$ cat config.mk
export PLATFORM = asap7
export DESIGN_NAME = snax_simbacore_launch_ctrl
export DESIGN_NICKNAME = d
export VERILOG_FILES = /design/src/rtl/snax_simbacore_launch_ctrl.sv
export SDC_FILE = /design/constraint.sdc
export NUM_CORES = 1
export LEC_CHECK = 0
export BUFFER_PORTS_ARGS = -buffer_cell BUFx4_ASAP7_75t_R
export CAP_MARGIN = 20
export CELL_PAD_IN_SITES_DETAIL_PLACEMENT = 0
export CELL_PAD_IN_SITES_GLOBAL_PLACEMENT = 1
export CORE_MARGIN = 1
export CORE_UTILIZATION = 31
export CORNER = BC
export CTS_BUF_LIST = BUFx8_ASAP7_75t_R BUFx16f_ASAP7_75t_R
export DETAILED_ROUTE_END_ITERATION = 12
export PLACE_DENSITY_LB_ADDON = 0.08
export SYNTH_ARGS = -nofsm -noshare
export SYNTH_HDL_FRONTEND = slang
export SYNTH_SLANG_ARGS = --single-unit
export TNS_END_PERCENT = 20
$ cat constraint.sdc
# times in ps, capacitances in fF
create_clock -name clk_i -period 382 [get_ports clk_i]
set_clock_uncertainty 10 [all_clocks]
set_input_delay 57.3 -clock clk_i [delete_from_list [all_inputs] [get_ports clk_i]]
set_output_delay 57.3 -clock clk_i [all_outputs]
set_load 1 [all_outputs]
$ cat src/rtl/snax_simbacore_launch_ctrl.sv
// Launch controller between the SNAX CSR manager and SimbaCore: buffers one pending config,
// issues it to the core when idle, and tracks completion through the core busy flag.
module snax_simbacore_launch_ctrl #(
    parameter int unsigned RegRWCount   = 6,
    parameter int unsigned RegROCount   = 4,
    parameter int unsigned RegDataWidth = 32,
    parameter int unsigned ConfigCount  = 5,
    parameter int unsigned BusyTimeout  = 16
) (
    input  logic                                 clk_i,
    input  logic                                 rst_ni,
    input  logic [RegRWCount*RegDataWidth-1:0]   csr_reg_set_i,
    input  logic                                 csr_reg_set_valid_i,
    output logic                                 csr_reg_set_ready_o,
    output logic [RegROCount*RegDataWidth-1:0]   csr_reg_ro_set_o,
    output logic [ConfigCount*RegDataWidth-1:0]  cfg_o,
    output logic                                 cfg_valid_o,
    input  logic                                 cfg_ready_i,
    input  logic                                 core_busy_i,
    input  logic [RegDataWidth-1:0]              core_cnt0_i,
    input  logic [RegDataWidth-1:0]              core_cnt1_i
);

    localparam int unsigned CfgWidth    = ConfigCount * RegDataWidth;
    localparam int unsigned RunCntWidth = $clog2(BusyTimeout + 1);
    localparam int unsigned StartBitIdx = (RegRWCount - 1) * RegDataWidth;
    localparam logic [RunCntWidth-1:0] RunCntMax = RunCntWidth'(BusyTimeout);

    typedef enum logic [1:0] {
        StIdle,
        StIssue,
        StRun
    } state_e;

    state_e                   state_q, state_d;
    logic                     pend_valid_q, pend_valid_d;
    logic [CfgWidth-1:0]      pend_q, pend_d;
    logic [CfgWidth-1:0]      cfg_q, cfg_d;
    logic                     cfg_valid_q, cfg_valid_d;
    logic [RegDataWidth-1:0]  perf_cnt_q, perf_cnt_d;
    logic [15:0]              job_cnt_q, job_cnt_d;
    logic                     seen_busy_q, seen_busy_d;
    logic [RunCntWidth-1:0]   run_cnt_q, run_cnt_d;

    logic                     accept;
    logic                     run_exit;
    logic [RegDataWidth-1:0]  ro_status;

    assign accept = csr_reg_set_valid_i && !pend_valid_q;

    always_comb begin
        state_d      = state_q;
        pend_valid_d = pend_valid_q;
        pend_d       = pend_q;
        cfg_d        = cfg_q;
        cfg_valid_d  = cfg_valid_q;
        perf_cnt_d   = perf_cnt_q;
        job_cnt_d    = job_cnt_q;
        seen_busy_d  = seen_busy_q;
        run_cnt_d    = run_cnt_q;
        run_exit     = 1'b0;

        // Bundles without the start bit are consumed and dropped.
        if (accept && csr_reg_set_i[StartBitIdx]) begin
            pend_d       = csr_reg_set_i[CfgWidth-1:0];
            pend_valid_d = 1'b1;
        end

        case (state_q)
            StIdle: begin
                if (pend_valid_q) begin
                    state_d     = StIssue;
                    cfg_valid_d = 1'b1;
                    cfg_d       = pend_q;
                end
            end
            StIssue: begin
                if (cfg_ready_i) begin
                    cfg_valid_d  = 1'b0;
                    pend_valid_d = 1'b0;
                    perf_cnt_d   = '0;
                    seen_busy_d  = 1'b0;
                    run_cnt_d    = '0;
                    state_d      = StRun;
                end
            end
            StRun: begin
                perf_cnt_d  = (perf_cnt_q == '1) ? perf_cnt_q : perf_cnt_q + RegDataWidth'(1);
                run_cnt_d   = (run_cnt_q == RunCntMax) ? run_cnt_q : run_cnt_q + RunCntWidth'(1);
                seen_busy_d = seen_busy_q | core_busy_i;
                // Timeout counts the current cycle, so a zero-work job spends BusyTimeout cycles here.
                run_exit = (seen_busy_q && !core_busy_i) || (!seen_busy_d && run_cnt_d == RunCntMax);
                if (run_exit) begin
                    job_cnt_d = job_cnt_q + 16'd1;
                    if (pend_valid_q) begin
                        state_d     = StIssue;
                        cfg_valid_d = 1'b1;
                        cfg_d       = pend_q;
                    end else begin
                        state_d = StIdle;
                    end
                end
            end
            default: state_d = StIdle;
        endcase
    end

    always_ff @(posedge clk_i or negedge rst_ni) begin
        if (!rst_ni) begin
            state_q      <= StIdle;
            pend_valid_q <= 1'b0;
            pend_q       <= '0;
            cfg_q        <= '0;
            cfg_valid_q  <= 1'b0;
            perf_cnt_q   <= '0;
            job_cnt_q    <= '0;
            seen_busy_q  <= 1'b0;
            run_cnt_q    <= '0;
        end else begin
            state_q      <= state_d;
            pend_valid_q <= pend_valid_d;
            pend_q       <= pend_d;
            cfg_q        <= cfg_d;
            cfg_valid_q  <= cfg_valid_d;
            perf_cnt_q   <= perf_cnt_d;
            job_cnt_q    <= job_cnt_d;
            seen_busy_q  <= seen_busy_d;
            run_cnt_q    <= run_cnt_d;
        end
    end

    always_comb begin
        ro_status        = '0;
        ro_status[0]     = (state_q != StIdle) || pend_valid_q;
        ro_status[1]     = pend_valid_q;
        ro_status[31:16] = job_cnt_q;
    end

    assign csr_reg_set_ready_o = !pend_valid_q;
    assign cfg_o               = cfg_q;
    assign cfg_valid_o         = cfg_valid_q;
    assign csr_reg_ro_set_o    = {core_cnt1_i, core_cnt0_i, perf_cnt_q, ro_status};

endmodule

==> Word level (Yosys, flattened, before mapping) <==
Index checks and enable logic that the tools add are counted.
{ "classes": {"addsub": 3, "mul": 0, "n_div": 0, "n_lt_le_gt_ge": 0, "n_eq_ne": 9, "n_shift": 0, "n_mux": 22, "bitwise_logic": 1, "n_reduce_logical": 20} }
{ "ops": {"columns": ["operator", "n"], "rows": [
  ["2-to-1 mux 160 bit", 2],
  ["one-hot mux 160 bit (2 select lines)", 1],
  ["2-to-1 mux 32 bit", 2],
  ["one-hot mux 32 bit (2 select lines)", 1],
  ["adder 32 x 1 -> 32 bit, second input constant", 1],
  ["equality test 32 bit, second input constant", 1],
  ["adder 16 x 1 -> 16 bit, second input constant", 1],
  ["equality test 5 bit, second input constant", 2],
  ["2-to-1 mux 5 bit", 2],
  ["one-hot mux 5 bit (2 select lines)", 1],
  ["AND reduction 3 bit", 3],
  ["!= test 2 bit, second input constant", 4],
  ["2-to-1 mux 1 bit", 7],
  ["2-to-1 mux 2 bit", 3],
  ["one-hot mux 2 bit (3 select lines)", 1],
  ["AND reduction 2 bit", 3],
  ["nonzero test 2 bit", 3],
  ["adder 5 x 1 -> 5 bit, second input constant", 1],
  ["logical AND 1 bit", 4],
  ["zero test 1 bit", 3],
  ["one-hot mux 1 bit (3 select lines)", 1],
  ["nonzero test 3 bit", 1],
  ["equality test 2 x 1 -> 1 bit, second input constant", 1],
  ["equality test 2 bit, second input constant", 1],
  ["4 further kinds", 5]
]} }
{ "word_totals": {"ff_bits": 378, "latchBits": 0, "mem_bits_rw": 0, "romBits": 0, "inputBits": 261, "elab_cells": 64, "n_memories": 0} }

==> Longest topological paths before layout <==
Gate-level depths: netlist of run 1.
{ "logic_depth": {"depth_word": 7, "depth_mapped": 8} }

==> Least setup slack after synthesis of run 1 <==
Ideal clock, no wire load.
{ "synth_timing": {"path_kind": "register to register", "startpoint": "register run_cnt_q[2]", "endpoint": "register cfg_q[100] (netlist: cfg_o[100])", "setup_time_ps": 15.1, "arrival_ps": 205.9, "path_slack_ps": 151.0, "path_stages_with_launch": 9, "period_less_slack_ps": 231.0, "cell_sequence": "DFFASRHQNx1 -> INVx1 -> AND5x1 -> OA31x2 -> OAI21x1 -> BUFx3 -> BUFx4f -> BUFx3 -> AOI21x1"} }
{ "synth_between": {"elab_chain_cells": 7, "elab_cells_between_ends": 8, "cone_classes": "add/sub: 1; eq/ne: 3; mux: 1; reduce/logical: 3"} }
{ "synth_lines": {"columns": ["element", "line", "text"], "rows": [
  ["start: declaration", "43", "logic [RunCntWidth-1:0] run_cnt_q, run_cnt_d;"],
  ["start signal: assignment", "128", "run_cnt_q <= run_cnt_d;"],
  ["adder 5 x 1 -> 5 bit / equality test 5 bit (equally long branches)", "89", "run_cnt_d = (run_cnt_q == RunCntMax) ? run_cnt_q : run_cnt_q + RunCntWidth'(1);"],
  ["2-to-1 mux 5 bit *", "89", null],
  ["equality test 5 bit *", "92", "run_exit = (seen_busy_q && !core_busy_i) || (!seen_busy_d && run_cnt_d == RunCntMax);"],
  ["logical AND 1 bit *", "92", null],
  ["logical OR 1 bit *", "92", null],
  ["!= test 2 bit (no line) *", null, null],
  ["AND reduction 2 bit (no line) *", null, null],
  ["end signal: assignment", "123", "cfg_q <= cfg_d;"],
  ["end: declaration", "38", "logic [CfgWidth-1:0] cfg_q, cfg_d;"]
]} }
Every way passes the cells marked *; elsewhere a longest branch is shown, timed or not.
A chain may end at the register's enable or synchronous reset.

==> Final worst setup path of run 1 <==
{ "layout_timing": {"startpoint": "register state_q[0]", "endpoint": "register cfg_q[54] (netlist: cfg_o[54])"} }
{ "layout_between": {"elab_chain_cells": 3, "elab_cells_between_ends": 6, "cone_classes": "eq/ne: 2; mux: 1; reduce/logical: 3"} }
{ "layout_lines": {"columns": ["element", "line", "text"], "rows": [
  ["start: declaration", "35", "state_e state_q, state_d;"],
  ["start signal: assignment", "110", "state_q <= StIdle;"],
  ["start signal: assignment", "120", "state_q <= state_d;"],
  ["equality test 2 bit / zero test 2 bit (equally long branches)", "69", "case (state_q)"],
  ["!= test 2 bit (no line) / nonzero test 2 bit (equally long branches)", null, null],
  ["AND reduction 2 bit (no line)", null, null]
]} }
Several ways; a longest one is shown, not always the timed one.

==> implementation parameters, run 1 <==
Parameter                              Value

Status
  Run status ... completed

Route
  Detailed-route via count ... 19200
  1st-pass router iterations ... 4
  Ratio of routed vias to standard cells ... 6.77
  M3 wire len ... 3300 microns
  Uppermost routed layer ... M6
  Drc violations ... 0
  Residual antenna-violating net count after detailed routing ... 0
  DRT Wirelength ... 6880 microns
  Starting DRT DRC Count ... 417
  Routed length per placed instance ... 2.43 microns
  Sum of routed wire segments on M2 ... 2750 microns
  Wire length on M4 ... 490 microns

Floorplan
  Ports placed on the boundary ... 551
  Horizontal die dimension ... 30.8 microns
  Placeable core region ... 824 sq um
  Die Outline Area ... 950 sq um
  Die height ... 30.8 microns
  Starting utilization of the core area ... 0.313
  Number of rows created at floorplan ... 106

Timing
  Worst-Margin Slew ... 237 ps
  Final number of hold-violating endpoints ... 0
  Final period util ... 0.749
  Total setup violations reported at the end of the flow ... 0
  Worst hold slack ... 4.26 ps
  Max Clk Rate ... 3490 MHz
  Final critical path time including I/O delays and setup ... 286 ps
  Total count of max-transition violations in the final report ... 0
  Final sum of negative setup slack ... 0 ps
  Unrepaired setup endpoints after global routing ... false
  Max transition margin ... 0.259

Worst setup path
  Kind of start point of the critical path ... flop
  Beginning of the critical path ... state_q[0]
  Kind of end point of the critical path ... flop
  Master of the slowest instance on the critical path ... DFFASRHQNx1_ASAP7_75t_R
  Reg-to-reg startpoint ... state_q[0]
  Setup slack, reg-to-reg ... 96 ps
  Biggest fanout along the worst timing path ... 160
  Cell Chain, Critical Path ... AND2x2 > BUFx6f > OA211x2 > AOI21x1
  Depth of the most critical reg-to-reg path ... 4
  Delay contributed by the slowest stage of the critical path ... 69 ps
  Data required time of the worst path ... 425 ps
  WS Path Type ... flop to flop
  Capture instance of the worst register-to-register path ... cfg_o[54]
  Critical path data arrival time ... 329 ps
  Buffer and inverter count on the worst path ... 1
  Crit path max-delay family ... compound AO/OA/AOI/OAI gates
  Number of gates on the worst path with buffers counted ... 4

Layout
  Area growth from synthesis to layout ... 30.9%
  # nets final ... 2813
  Area of combinational cells with multiple inputs ... 89.6 sq um
  Count of antenna diodes in the layout ... 0
  Final-layout fill cell count ... 4274
  Finished layout cell area ... 337 sq um
  Proportion of layout cells with a drive suffix above 1 ... 0.359
  FF/Latch Area ... 143 sq um

Clock network
  Num Clock Sinks ... 378
  TritonCTS Buffers ... 23
  Post-CTS repair timing setup buffer count ... 0
  Cts hold-fix bufs ... 243
  Root buffer selected by CTS ... BUFx8_ASAP7_75t_R
  H-tree lvl count ... 1
  Worst-skew pair later-pin latency ... 75 ps
  Number of instances resized during post-cts repair ... 0
  Clk pin slew, worst setup/hold paths ... 13 ps
  Maximum count of clock buffers along a single path ... 3
  Clock tree from TritonCTS ... done

Synthesis
  Post-synth top area cell ... DFFASRHQNx1_ASAP7_75t_R
  Synth Area per Inst ... 0.154 sq um
  Yosys warnings ... 1
  Count of distinct cell types in the synthesized netlist ... 33
  Count leader, synth ... DFFASRHQNx1_ASAP7_75t_R
  Async set-or-reset flop fraction in the synthesized netlist ... 1.00
  Post-synthesis sequential area ratio ... 0.556
  Area of the mapped netlist ... 258 sq um
  List of most frequent post-synthesis cells ... DFFASRHQNx1_ASAP7_75t_R (378), INVx1_ASAP7_75t_R (225), BUFx2_ASAP7_75t_R (181), AO21x1_ASAP7_75t_R (180), NOR2x1_ASAP7_75t_R (171)
  FF+latch count, synth ... 378
  Synth Flop Type ... DFFASRHQNx1_ASAP7_75t_R
  Area share of the largest cell type after synthesis ... 0.556
  Number of standard cells after synthesis ... 1669
  Cells taking the most area after synthesis ... DFFASRHQNx1_ASAP7_75t_R (56%), OA211x2_ASAP7_75t_R (7.6%), AOI21x1_ASAP7_75t_R (7.4%)

Power and ir drop
  Power consumption ... 7420 uW
  Switching Fraction ... 0.354
  IR drop worst, VDD ... 0.00755 V
  Internal power ... 4790 uW
  Comb pwr share ... 0.444
  Share of total power in sequential cells ... 0.404
  Pwr Density ... 22000 nW/um^2
  Clock power share ... 0.152
  LEAKAGE ... 0.160 uW
  Net Sw Power ... 2630 uW

Worst hold path
  Hold Crit Class ... primary input to asynchronous set/reset pin

Global routing
  First-pass GRT wire length ... 10400 microns
  Aggregate global routing overflow ... 0
  Pin count of the biggest net entering global routing ... 161
  Via count of the first global-routing pass ... 18000
  Aggregate global-route resource usage ... 0.0852

Flow run
  Number of violations of the max-capacitance limit ... 0

Placement
  RD Place Congestion ... 0.544
  Number of buffer cells added on primary ports ... 377
  Dpl hpwl ... 4530 microns
  Cell area after placement ... 310 sq um
[layout by cell type (no fill, tap or decap), types with 2 or more instances in the layout]
cell	Yosys	layout
DFFASRHQNx1_ASAP7_75t_R	378	378
TIEHIx1_ASAP7_75t_R	1	378
BUFx4_ASAP7_75t_R	0	376
BUFx2_ASAP7_75t_R	181	256
INVx1_ASAP7_75t_R	225	228
AO21x1_ASAP7_75t_R	180	180
NOR2x1_ASAP7_75t_R	171	171
OA211x2_ASAP7_75t_R	167	167
AOI21x1_ASAP7_75t_R	163	163
OR3x1_ASAP7_75t_R	34	34
OR4x1_ASAP7_75t_R	22	22
BUFx16f_ASAP7_75t_R	0	20
BUFx3_ASAP7_75t_R	12	18
XNOR2x2_ASAP7_75t_R	17	17
OR5x1_ASAP7_75t_R	15	15
NAND2x1_ASAP7_75t_R	14	14
TIELOx1_ASAP7_75t_R	1	14
BUFx6f_ASAP7_75t_R	3	14
AND3x1_ASAP7_75t_R	14	13
AND2x2_ASAP7_75t_R	12	12
OA21x2_ASAP7_75t_R	9	9
OAI21x1_ASAP7_75t_R	8	8
AND4x1_ASAP7_75t_R	8	8
OR2x2_ASAP7_75t_R	7	7
BUFx8_ASAP7_75t_R	0	7
AO32x1_ASAP7_75t_R	6	6
INVx4_ASAP7_75t_R	0	5
AND5x1_ASAP7_75t_R	4	4
NOR3x1_ASAP7_75t_R	4	4
AOI22x1_ASAP7_75t_R	4	4
INVx2_ASAP7_75t_R	0	3
OA31x2_ASAP7_75t_R	2	2
AO31x2_ASAP7_75t_R	2	2
[power by group through the flow]
stage	combinational [uW]	clock, uW	sequential, uW
final	3300	1130	3000
after global placement	3250	0	3030
after detailed placement	3270	0	3040
after global routing	3480	1190	3050
after CTS	3330	1150	3010
after floorplan	2320	0	2960
[state kept, by name (all words and copies together) (netlist names)]
register      flops
run_cnt_q         5
pend_q          160
perf_cnt_q       32
seen_busy_q       1
state_q           2
cfg_o           160
pend_valid_q      1
job_cnt_q        16
cfg_valid_o       1
[final cells by class]
class	instances	share of cell area
clock buffers	26	0.0221
well taps	266	0.0230
clock inverters	13	0.00346
inverters	225	0.0292
repair buffers	665	0.180
tie cells	392	0.0509
flip-flops and latches	378	0.425
multi-input cells	867	0.266
[worst min-delay path, cell delays in order]
cell and delay, ps:
BUFx2_ASAP7_75t_R 10, BUFx2_ASAP7_75t_R 12, BUFx8_ASAP7_75t_R 20
[per-layer routing]
layer	GRT usage	vias to the layer above
M2	0.200	10900
M3	0.170	981
M4	0.0228	357
M5	0.0247	30
M6	0.00123	0
M7	0	-
M1	-	6873
[cells by family (layout without fill, tap and decap cells)]
group / Yosys count / count (layout) / synth area share
AO/OA/AOI/OAI: 544 / 544 / 0.228
XOR/XNOR: 17 / 17 / 0.0106
buffers and inverters: 422 / 929 / 0.0957
flip-flops: 378 / 378 / 0.556
other: 2 / 392 / 0.000340
AND/OR/NAND/NOR: 306 / 306 / 0.109
[per-stage QoR]
stage                     setup WS [ps]   util  cells
after floorplan                     151      -   2059
after global placement              104  0.376   2537
after detailed placement            105  0.376   2537
after CTS                          78.1  0.408   2819
after global routing               84.3  0.409   2832
final                              95.8  0.409   2832
[worst max-delay path by stage]
stage,to,slack [ps]
after floorplan,cfg_o[100],151
after global placement,cfg_o[50],104
after detailed placement,cfg_o[150],105
after CTS,csr_reg_ro_set_o[0],78
after global routing,csr_reg_ro_set_o[0],84
final,cfg_o[54],96
(Power assumes the default switching activity.)
==> inputs of run 2 (changes only) <==
ABC_AREA = 1   (was default)
clock period = 240 ps   (was 382 ps; I/O delays follow)
==> run 2 against run 1 <==
Effect of this change: area after synthesis is 2.0% higher; synthesized cell count is 3.7% higher; critical path type unchanged; clock-buffer cell count shrank 1; highest routed layer unchanged; combinational power increased by 110%; hold slack gained 2.7 ps; largest cell class unchanged; first-iteration DRC count is 28% lower.
==> implementation parameters, run 2 <==
Parameter                              Value

Global routing
  Aggregate global-route resource usage ... 0.0819 (-0.00337)
  Aggregate global routing overflow ... 0 (unchanged)
  Pin count of the biggest net entering global routing ... 43 (-73%)
  First-pass GRT wire length ... 10200 microns (-1.6%)
  Via count of the first global-routing pass ... 18900 (+5.3%)

Synthesis
  Count leader, synth ... NAND2x1_ASAP7_75t_R
  Yosys warnings ... 1 (unchanged)
  FF+latch count, synth ... 378 (unchanged)
  Synth Flop Type ... DFFASRHQNx1_ASAP7_75t_R
  Async set-or-reset flop fraction in the synthesized netlist ... 1.00 (unchanged)
  Cells taking the most area after synthesis ... DFFASRHQNx1_ASAP7_75t_R (55%), NAND2x1_ASAP7_75t_R (13%), OAI21x1_ASAP7_75t_R (8.3%)
  Area of the mapped netlist ... 263 sq um (+2.0%)
  List of most frequent post-synthesis cells ... NAND2x1_ASAP7_75t_R (399), DFFASRHQNx1_ASAP7_75t_R (378), INVx1_ASAP7_75t_R (235), OAI21x1_ASAP7_75t_R (187), OA21x2_ASAP7_75t_R (162)
  Post-synthesis sequential area ratio ... 0.546 (-0.0109)
  Synth Area per Inst ... 0.152 sq um (-1.7%)
  Number of standard cells after synthesis ... 1731 (+3.7%)
  Post-synth top area cell ... DFFASRHQNx1_ASAP7_75t_R
  Area share of the largest cell type after synthesis ... 0.546 (-0.0109)
  Count of distinct cell types in the synthesized netlist ... 31 (-6.1%)

Floorplan
  Placeable core region ... 839 sq um (+1.9%)
  Ports placed on the boundary ... 551 (unchanged)
  Number of rows created at floorplan ... 107 (+0.94%)
  Starting utilization of the core area ... 0.313 (+0.000331)
  Die Outline Area ... 968 sq um (+1.9%)
  Horizontal die dimension ... 31.1 microns (+0.93%)
  Die height ... 31.1 microns (+0.93%)

Timing
  Worst hold slack ... 6.99 ps (+2.73 ps)
  Total count of max-transition violations in the final report ... 0 (unchanged)
  Final critical path time including I/O delays and setup ... 235 ps (-51.6 ps)
  Final period util ... 0.978 (+0.228)
  Total setup violations reported at the end of the flow ... 0 (unchanged)
  Final setup slack of the worst path ... 5.36 ps (-90.4 ps)
  Max transition margin ... 0.508 (+0.249)
  Worst-Margin Slew ... 158 ps (-79.6 ps)
  Unrepaired setup endpoints after global routing ... true
  Max Clk Rate ... 4260 MHz (+22%)
  Final number of hold-violating endpoints ... 0 (unchanged)

Layout
  Proportion of layout cells with a drive suffix above 1 ... 0.428 (+0.0692)
  # nets final ... 3265 (+16%)
  Number of non-filler instances in the completed layout ... 3288 (+16%)
  Area growth from synthesis to layout ... 43.1%
  Most frequent cells in the layout ... BUFx2_ASAP7_75t_R (535), NAND2x1_ASAP7_75t_R (385), DFFASRHQNx1_ASAP7_75t_R (378), TIEHIx1_ASAP7_75t_R (378), BUFx4_ASAP7_75t_R (377)
  Final Core Density ... 0.448 (+0.0386)
  Count of antenna diodes in the layout ... 0 (unchanged)
  Final-layout fill cell count ... 4491 (+5.1%)
  Most frequent standard cell in the layout excluding fill and tap cells ... BUFx2_ASAP7_75t_R

Worst hold path
  Hold Crit Class ... primary input to flop

Worst setup path
  WS Path Type ... flop to flop
  Kind of end point of the critical path ... flop
  Biggest fanout along the worst timing path ... 25 (-84%)
  Data required time of the worst path ... 285 ps (-140 ps)
  Kind of start point of the critical path ... flop
  Critical path data arrival time ... 280 ps (-49 ps)

Placement
  Dpl hpwl ... 4650 microns (+2.5%)
  Number of buffer cells added on primary ports ... 377 (unchanged)
  RD Place Congestion ... 0.554 (+1.9%)
  Worst-case setup slack after placement ... 1.11 ps (-104 ps)
  Placed Cells incl. Taps ... 2691 (+6.1%)

Route
  Starting DRT DRC Count ... 299 (-28%)
  Wire length on M4 ... 549 microns (+12%)
  1st-pass router iterations ... 3 (-1)
  Routed length per placed instance ... 2.01 microns (-17%)
  Sum of routed wire segments on M2 ... 2550 microns (-7.1%)
  Drc violations ... 0 (unchanged)
  Ratio of routed vias to standard cells ... 5.86 (-13%)
  DRT Wirelength ... 6610 microns (-3.9%)
  Uppermost routed layer ... M6
  Residual antenna-violating net count after detailed routing ... 0 (unchanged)
  M3 wire len ... 3140 microns (-4.6%)
  Detailed-route via count ... 19300 (+0.64%)

Power and ir drop
  IR drop worst, VDD ... 0.00945 V (+25%)
  LEAKAGE ... 0.193 uW (+21%)
  Pwr Density ... 35400 nW/um^2 (+61%)

Clock network
  Root buffer selected by CTS ... BUFx8_ASAP7_75t_R
  Maximum count of clock buffers along a single path ... 3 (unchanged)
  H-tree lvl count ... 1 (unchanged)
  Num Clock Sinks ... 378 (unchanged)
  Clk pin slew, worst setup/hold paths ... 14 ps (about the same)
  Worst-skew pair later-pin latency ... 74 ps (about the same)
  TritonCTS Buffers ... 23 (unchanged)
  Clock tree from TritonCTS ... done

Flow run
  Number of violations of the max-capacitance limit ... 0 (unchanged)

Status
  Run status ... completed
==> run 2: cell types whose count changed after synthesis, sizes merged, moves of 15 or more <==
cell   previous run  this run
OA211           167         0
NOR2            171        80
AOI21           163        12
OAI21             8       187
AO21            181        13
NAND2            14       402
OR5              15         0
OR4              22         1
XOR2              0        26
OAI22             1        22
BUF             197       169
XNOR2            17         1
OR3              34         1
OA21              9       162
==> run 2: critical path, cell delays in order, from the launching register on <==
cell and delay, ps:
DFFASRHQNx1_ASAP7_75t_R 50, NAND2x1_ASAP7_75t_R 18, NOR2x1_ASAP7_75t_R 13, AOI21x1_ASAP7_75t_R 11
AOI21x1_ASAP7_75t_R 10, OAI21x1_ASAP7_75t_R 20, BUFx6f_ASAP7_75t_R 20, BUFx6f_ASAP7_75t_R 18
NAND2x1_ASAP7_75t_R 14, OAI21x1_ASAP7_75t_R 8
==> run 2: through the flow <==
step | cell area, sq um | total power [uW] | setup TNS, ps
6_report | 376 | 13300 | 0
5_1_grt | 376 | 13900 | -59.4
3_3_place_gp | 324 | 10500 | 0
2_1_floorplan | 280 | 8790 | 0
4_1_cts | 373 | 13300 | -27.2
3_5_place_dp | 324 | 10500 | 0
==> run 2: logic make-up (layout without fill, tap and decap cells) <==
kind of cell | count (synthesis) | count (layout) | share of synthesized area
AND/OR/NAND/NOR | 520 | 520 | 0.179
buffers and inverters | 405 | 1304 | 0.0891
AO/OA/AOI/OAI | 399 | 399 | 0.170
flip-flops | 378 | 378 | 0.546
XOR/XNOR | 27 | 27 | 0.0165
other | 2 | 392 | 0.000333
==> run 2: area by class of cell <==
class / count / area [sq um] / area share
Tap cell: 268 / 7.81 / 0.0208
Multi-Input combinational cell: 946 / 96.8 / 0.258
Clock buffer: 25 / 7.29 / 0.0194
Inverter: 236 / 10.4 / 0.0275
Clock inverter: 16 / 1.11 / 0.00295
Sequential cell: 378 / 143 / 0.381
Tie cell: 392 / 17.1 / 0.0456
Timing Repair Buffer: 1027 / 92.1 / 0.245
==> run 2: report_power, final <==
group / leakage [uW] / total, uW / internal [uW] / switching (uW)
Sequential: 0.0447 / 4750 / 4060 / 693
Clock: 0.00800 / 1780 / 888 / 888
Combinational: 0.140 / 6790 / 3590 / 3190
Total: 0.193 / 13300 / 8540 / 4770
==> run 2: path summary, 6_finish.rpt <==
check / startpoint / to / slack [ps] / depth (start not counted)
max: run_cnt_q[0] / cfg_o[2] / 5 / 9
min reg2reg: pend_q[108] / cfg_o[108] / 22 / 1
max in group asynchronous: rst_ni / pend_q[155] / 141 / 5
max reg2reg: run_cnt_q[0] / cfg_o[2] / 5 / 9
min in group asynchronous: rst_ni / job_cnt_q[11] / 16 / 5
min: csr_reg_set_i[19] / pend_q[19] / 7 / 5
==> run 2: what timing repair did <==
action	4_1_cts	5_1_grt
cloned	4	3
setup endpoints to repair	91	125
pin swaps	3	7
setup buffers	9	5
gates resized for setup	23	33
endpoints found under the hold margin	224	0
hold buffers	535	0
==> run 2: routing by layer <==
metal / GRT usage / vias to the layer above
M1: - / 7405
M2: 0.183 / 10700
M3: 0.164 / 768
M4: 0.0276 / 347
M5: 0.0261 / 44
M6: 0.00174 / 0
M7: 0 / -
==> inputs of run 3 (changes only) <==
CELL_PAD_IN_SITES_DETAIL_PLACEMENT = 1   (was 0)
CELL_PAD_IN_SITES_GLOBAL_PLACEMENT = 2   (was 1)
CORE_ASPECT_RATIO = 1.75   (was default)
==> run 3 against run 2 <==
Effect of this change: register-to-register slack worse by 3 ps; die area up 0.48%; clock power is 4% lower; first-iteration DRC count down 6.7%; sequential power barely moved; via count hardly changed; combinational power is 4.0% higher; sequential cell count did not move; largest power group unchanged.
==> implementation parameters, run 3 (synthesis gave the netlist of run 2 again) <==
Parameter                              Value

Status
  Run status ... completed

Placement
  RD Place Congestion ... 0.548 (-1.1%)
  Placed Cells incl. Taps ... 2707 (+0.59%)
  Number of buffer cells added on primary ports ... 377 (unchanged)
  Dpl hpwl ... 4950 microns (+6.6%)

Route
  Detailed-route via count ... 19300 (+0.078%)
  DRT Wirelength ... 6980 microns (+5.5%)
  Sum of routed wire segments on M2 ... 2740 microns (+7.5%)
  Starting DRT DRC Count ... 279 (-6.7%)
  Wire length on M4 ... 631 microns (+15%)
  Drc violations ... 0 (unchanged)
  Residual antenna-violating net count after detailed routing ... 0 (unchanged)
  M3 wire len ... 3370 microns (+7.3%)
  1st-pass router iterations ... 4 (+1)
  Routed length per placed instance ... 2.12 microns (+5.2%)
  Ratio of routed vias to standard cells ... 5.85 (-0.20%)

Power and ir drop
  IR drop worst, VDD ... 0.0156 V (+65%)
  LEAKAGE ... 0.195 uW (+1.4%)
  Power consumption ... 13500 uW (+1.6%)
  Pwr Density ... 35800 nW/um^2 (+1.2%)

Layout
  Area growth from synthesis to layout ... 43.7%
  Most frequent standard cell in the layout excluding fill and tap cells ... BUFx2_ASAP7_75t_R
  # nets final ... 3261 (-0.12%)
  Number of non-filler instances in the completed layout ... 3297 (+0.27%)
  Proportion of layout cells with a drive suffix above 1 ... 0.428 (about the same)
  Final Core Density ... 0.448 (about the same)
  Count of antenna diodes in the layout ... 0 (unchanged)
  Most frequent cells in the layout ... BUFx2_ASAP7_75t_R (512), NAND2x1_ASAP7_75t_R (385), DFFASRHQNx1_ASAP7_75t_R (378), TIEHIx1_ASAP7_75t_R (378), BUFx4_ASAP7_75t_R (378)

Timing
  Total setup violations reported at the end of the flow ... 0 (unchanged)
  Worst hold slack ... 4.67 ps (-2.32 ps)
  Max transition margin ... 0.531 (+0.0234)
  Unrepaired setup endpoints after global routing ... true
  Worst-Margin Slew ... 150 ps (-7.49 ps)
  Final critical path time including I/O delays and setup ... 237 ps (+2.55 ps)
  Final period util ... 0.988 (+0.0106)
  Max Clk Rate ... 4220 MHz (-1.1%)
  Final number of hold-violating endpoints ... 0 (unchanged)
  Total count of max-transition violations in the final report ... 0 (unchanged)

Floorplan
  Ports placed on the boundary ... 551 (unchanged)
  Die height ... 40.5 microns (+30%)
  Horizontal die dimension ... 24.0 microns (-23%)
  Placeable core region ... 843 sq um (+0.40%)
  Die Outline Area ... 972 sq um (+0.48%)
  Starting utilization of the core area ... 0.312 (-0.00123)
  Number of rows created at floorplan ... 142 (+33%)

Worst setup path
  Data required time of the worst path ... 285 ps (about the same)
  WS Path Type ... flop to flop
  Biggest fanout along the worst timing path ... 10 (-60%)
  Kind of start point of the critical path ... flop
  Critical path data arrival time ... 282 ps (+2 ps)
  Kind of end point of the critical path ... flop

Clock network
  Root buffer selected by CTS ... BUFx8_ASAP7_75t_R
  Clock tree from TritonCTS ... done
  TritonCTS Buffers ... 20 (-13%)
  Num Clock Sinks ... 378 (unchanged)
  Maximum count of clock buffers along a single path ... 3 (unchanged)
  H-tree lvl count ... 1 (unchanged)
  Clk pin slew, worst setup/hold paths ... 22 ps (+8 ps)
  Worst-skew pair later-pin latency ... 73 ps (about the same)

Worst hold path
  Hold Crit Class ... primary input to flop

Global routing
  First-pass GRT wire length ... 10700 microns (+4.2%)
  Aggregate global routing overflow ... 0 (unchanged)
  Aggregate global-route resource usage ... 0.0848 (+0.00292)
  Pin count of the biggest net entering global routing ... 53 (+23%)
  Via count of the first global-routing pass ... 19100 (+0.86%)

Flow run
  Number of violations of the max-capacitance limit ... 0 (unchanged)
-- run 3: changes by cell type in the layout (fill, tap and decap cells not counted), moves of 3 or more --
| cell | change |
|---|---|
| BUFx2_ASAP7_75t_R | -23 |
| INVx3_ASAP7_75t_R | -3 |
| BUFx3_ASAP7_75t_R | +11 |
| BUFx16f_ASAP7_75t_R | -3 |
| INVx1_ASAP7_75t_R | -3 |
| BUFx12f_ASAP7_75t_R | +10 |
| INVx2_ASAP7_75t_R | -4 |
| INVx5_ASAP7_75t_R | +3 |
-- run 3: per-stage QoR --
step	TNS (ps)	worst slack [ps]	cell area, sq um
6_report	0	2.81	378
5_1_grt	-137	-6.41	378
4_1_cts	0	2.33	369
3_5_place_dp	0	3.26	324
3_3_place_gp	0	6.85	324
2_1_floorplan	0	6.05	280
-- run 3: per-layer routing --
layer / GRT usage / part of all wire / vias to the layer above
M3: 0.170 / 0.48 / 813
M1: - / - / 7394
M4: 0.0339 / 0.090 / 235
M5: 0.0187 / 0.030 / 36
M7: 0 / 0 / -
M6: 0.00192 / 0.0020 / 0
M2: 0.193 / 0.39 / 10800
-- run 3: path summary, 6_finish.rpt --
path	from	slack, ps	endpoint	cells past startpoint
min in group asynchronous	rst_ni	11	pend_q[139]	4
setup reg to reg	run_cnt_q[1]	3	cfg_o[83]	11
hold / removal	csr_reg_set_i[68]	5	pend_q[68]	5
hold reg to reg	pend_q[109]	19	cfg_o[109]	1
setup / recovery	run_cnt_q[1]	3	cfg_o[83]	11
max in group asynchronous	rst_ni	158	cfg_o[71]	4
-- run 3: report_power, final --
| group | switching [uW] | internal [uW] |
|---|---|---|
| clock network | 871 | 842 |
| registers | 702 | 4060 |
| logic | 3260 | 3800 |
-- run 3: layout make-up --
class / count / area (sq um)
fill: 5489 / 465
tie: 392 / 17.1
sequential: 378 / 143
clock inverter: 10 / 0.816
inverter: 236 / 10.4
multi-input combinational: 946 / 96.9
clock buffer: 25 / 7.00
tap: 284 / 8.28
timing repair buffer: 1026 / 93.8
-- run 3: worst max-delay path, stage by stage, from the launching register on --
cell and delay, ps:
DFFASRHQNx1_ASAP7_75t_R 50, NAND2x1_ASAP7_75t_R 18, NOR2x1_ASAP7_75t_R 13, AOI21x1_ASAP7_75t_R 11
AOI21x1_ASAP7_75t_R 10, OAI21x1_ASAP7_75t_R 12, BUFx6f_ASAP7_75t_R 17, BUFx12f_ASAP7_75t_R 14
BUFx3_ASAP7_75t_R 17, BUFx6f_ASAP7_75t_R 15, NAND2x1_ASAP7_75t_R 10, OAI21x1_ASAP7_75t_R 6
-- run 3: repair_timing --
item,4_1_cts,5_1_grt
hold endpoints to repair,224,0
setup buffers,1,36
endpoints found under the setup margin,6,139
pin swaps,0,8
hold buffers,512,0
gates cloned,0,7
gates resized for setup,0,72
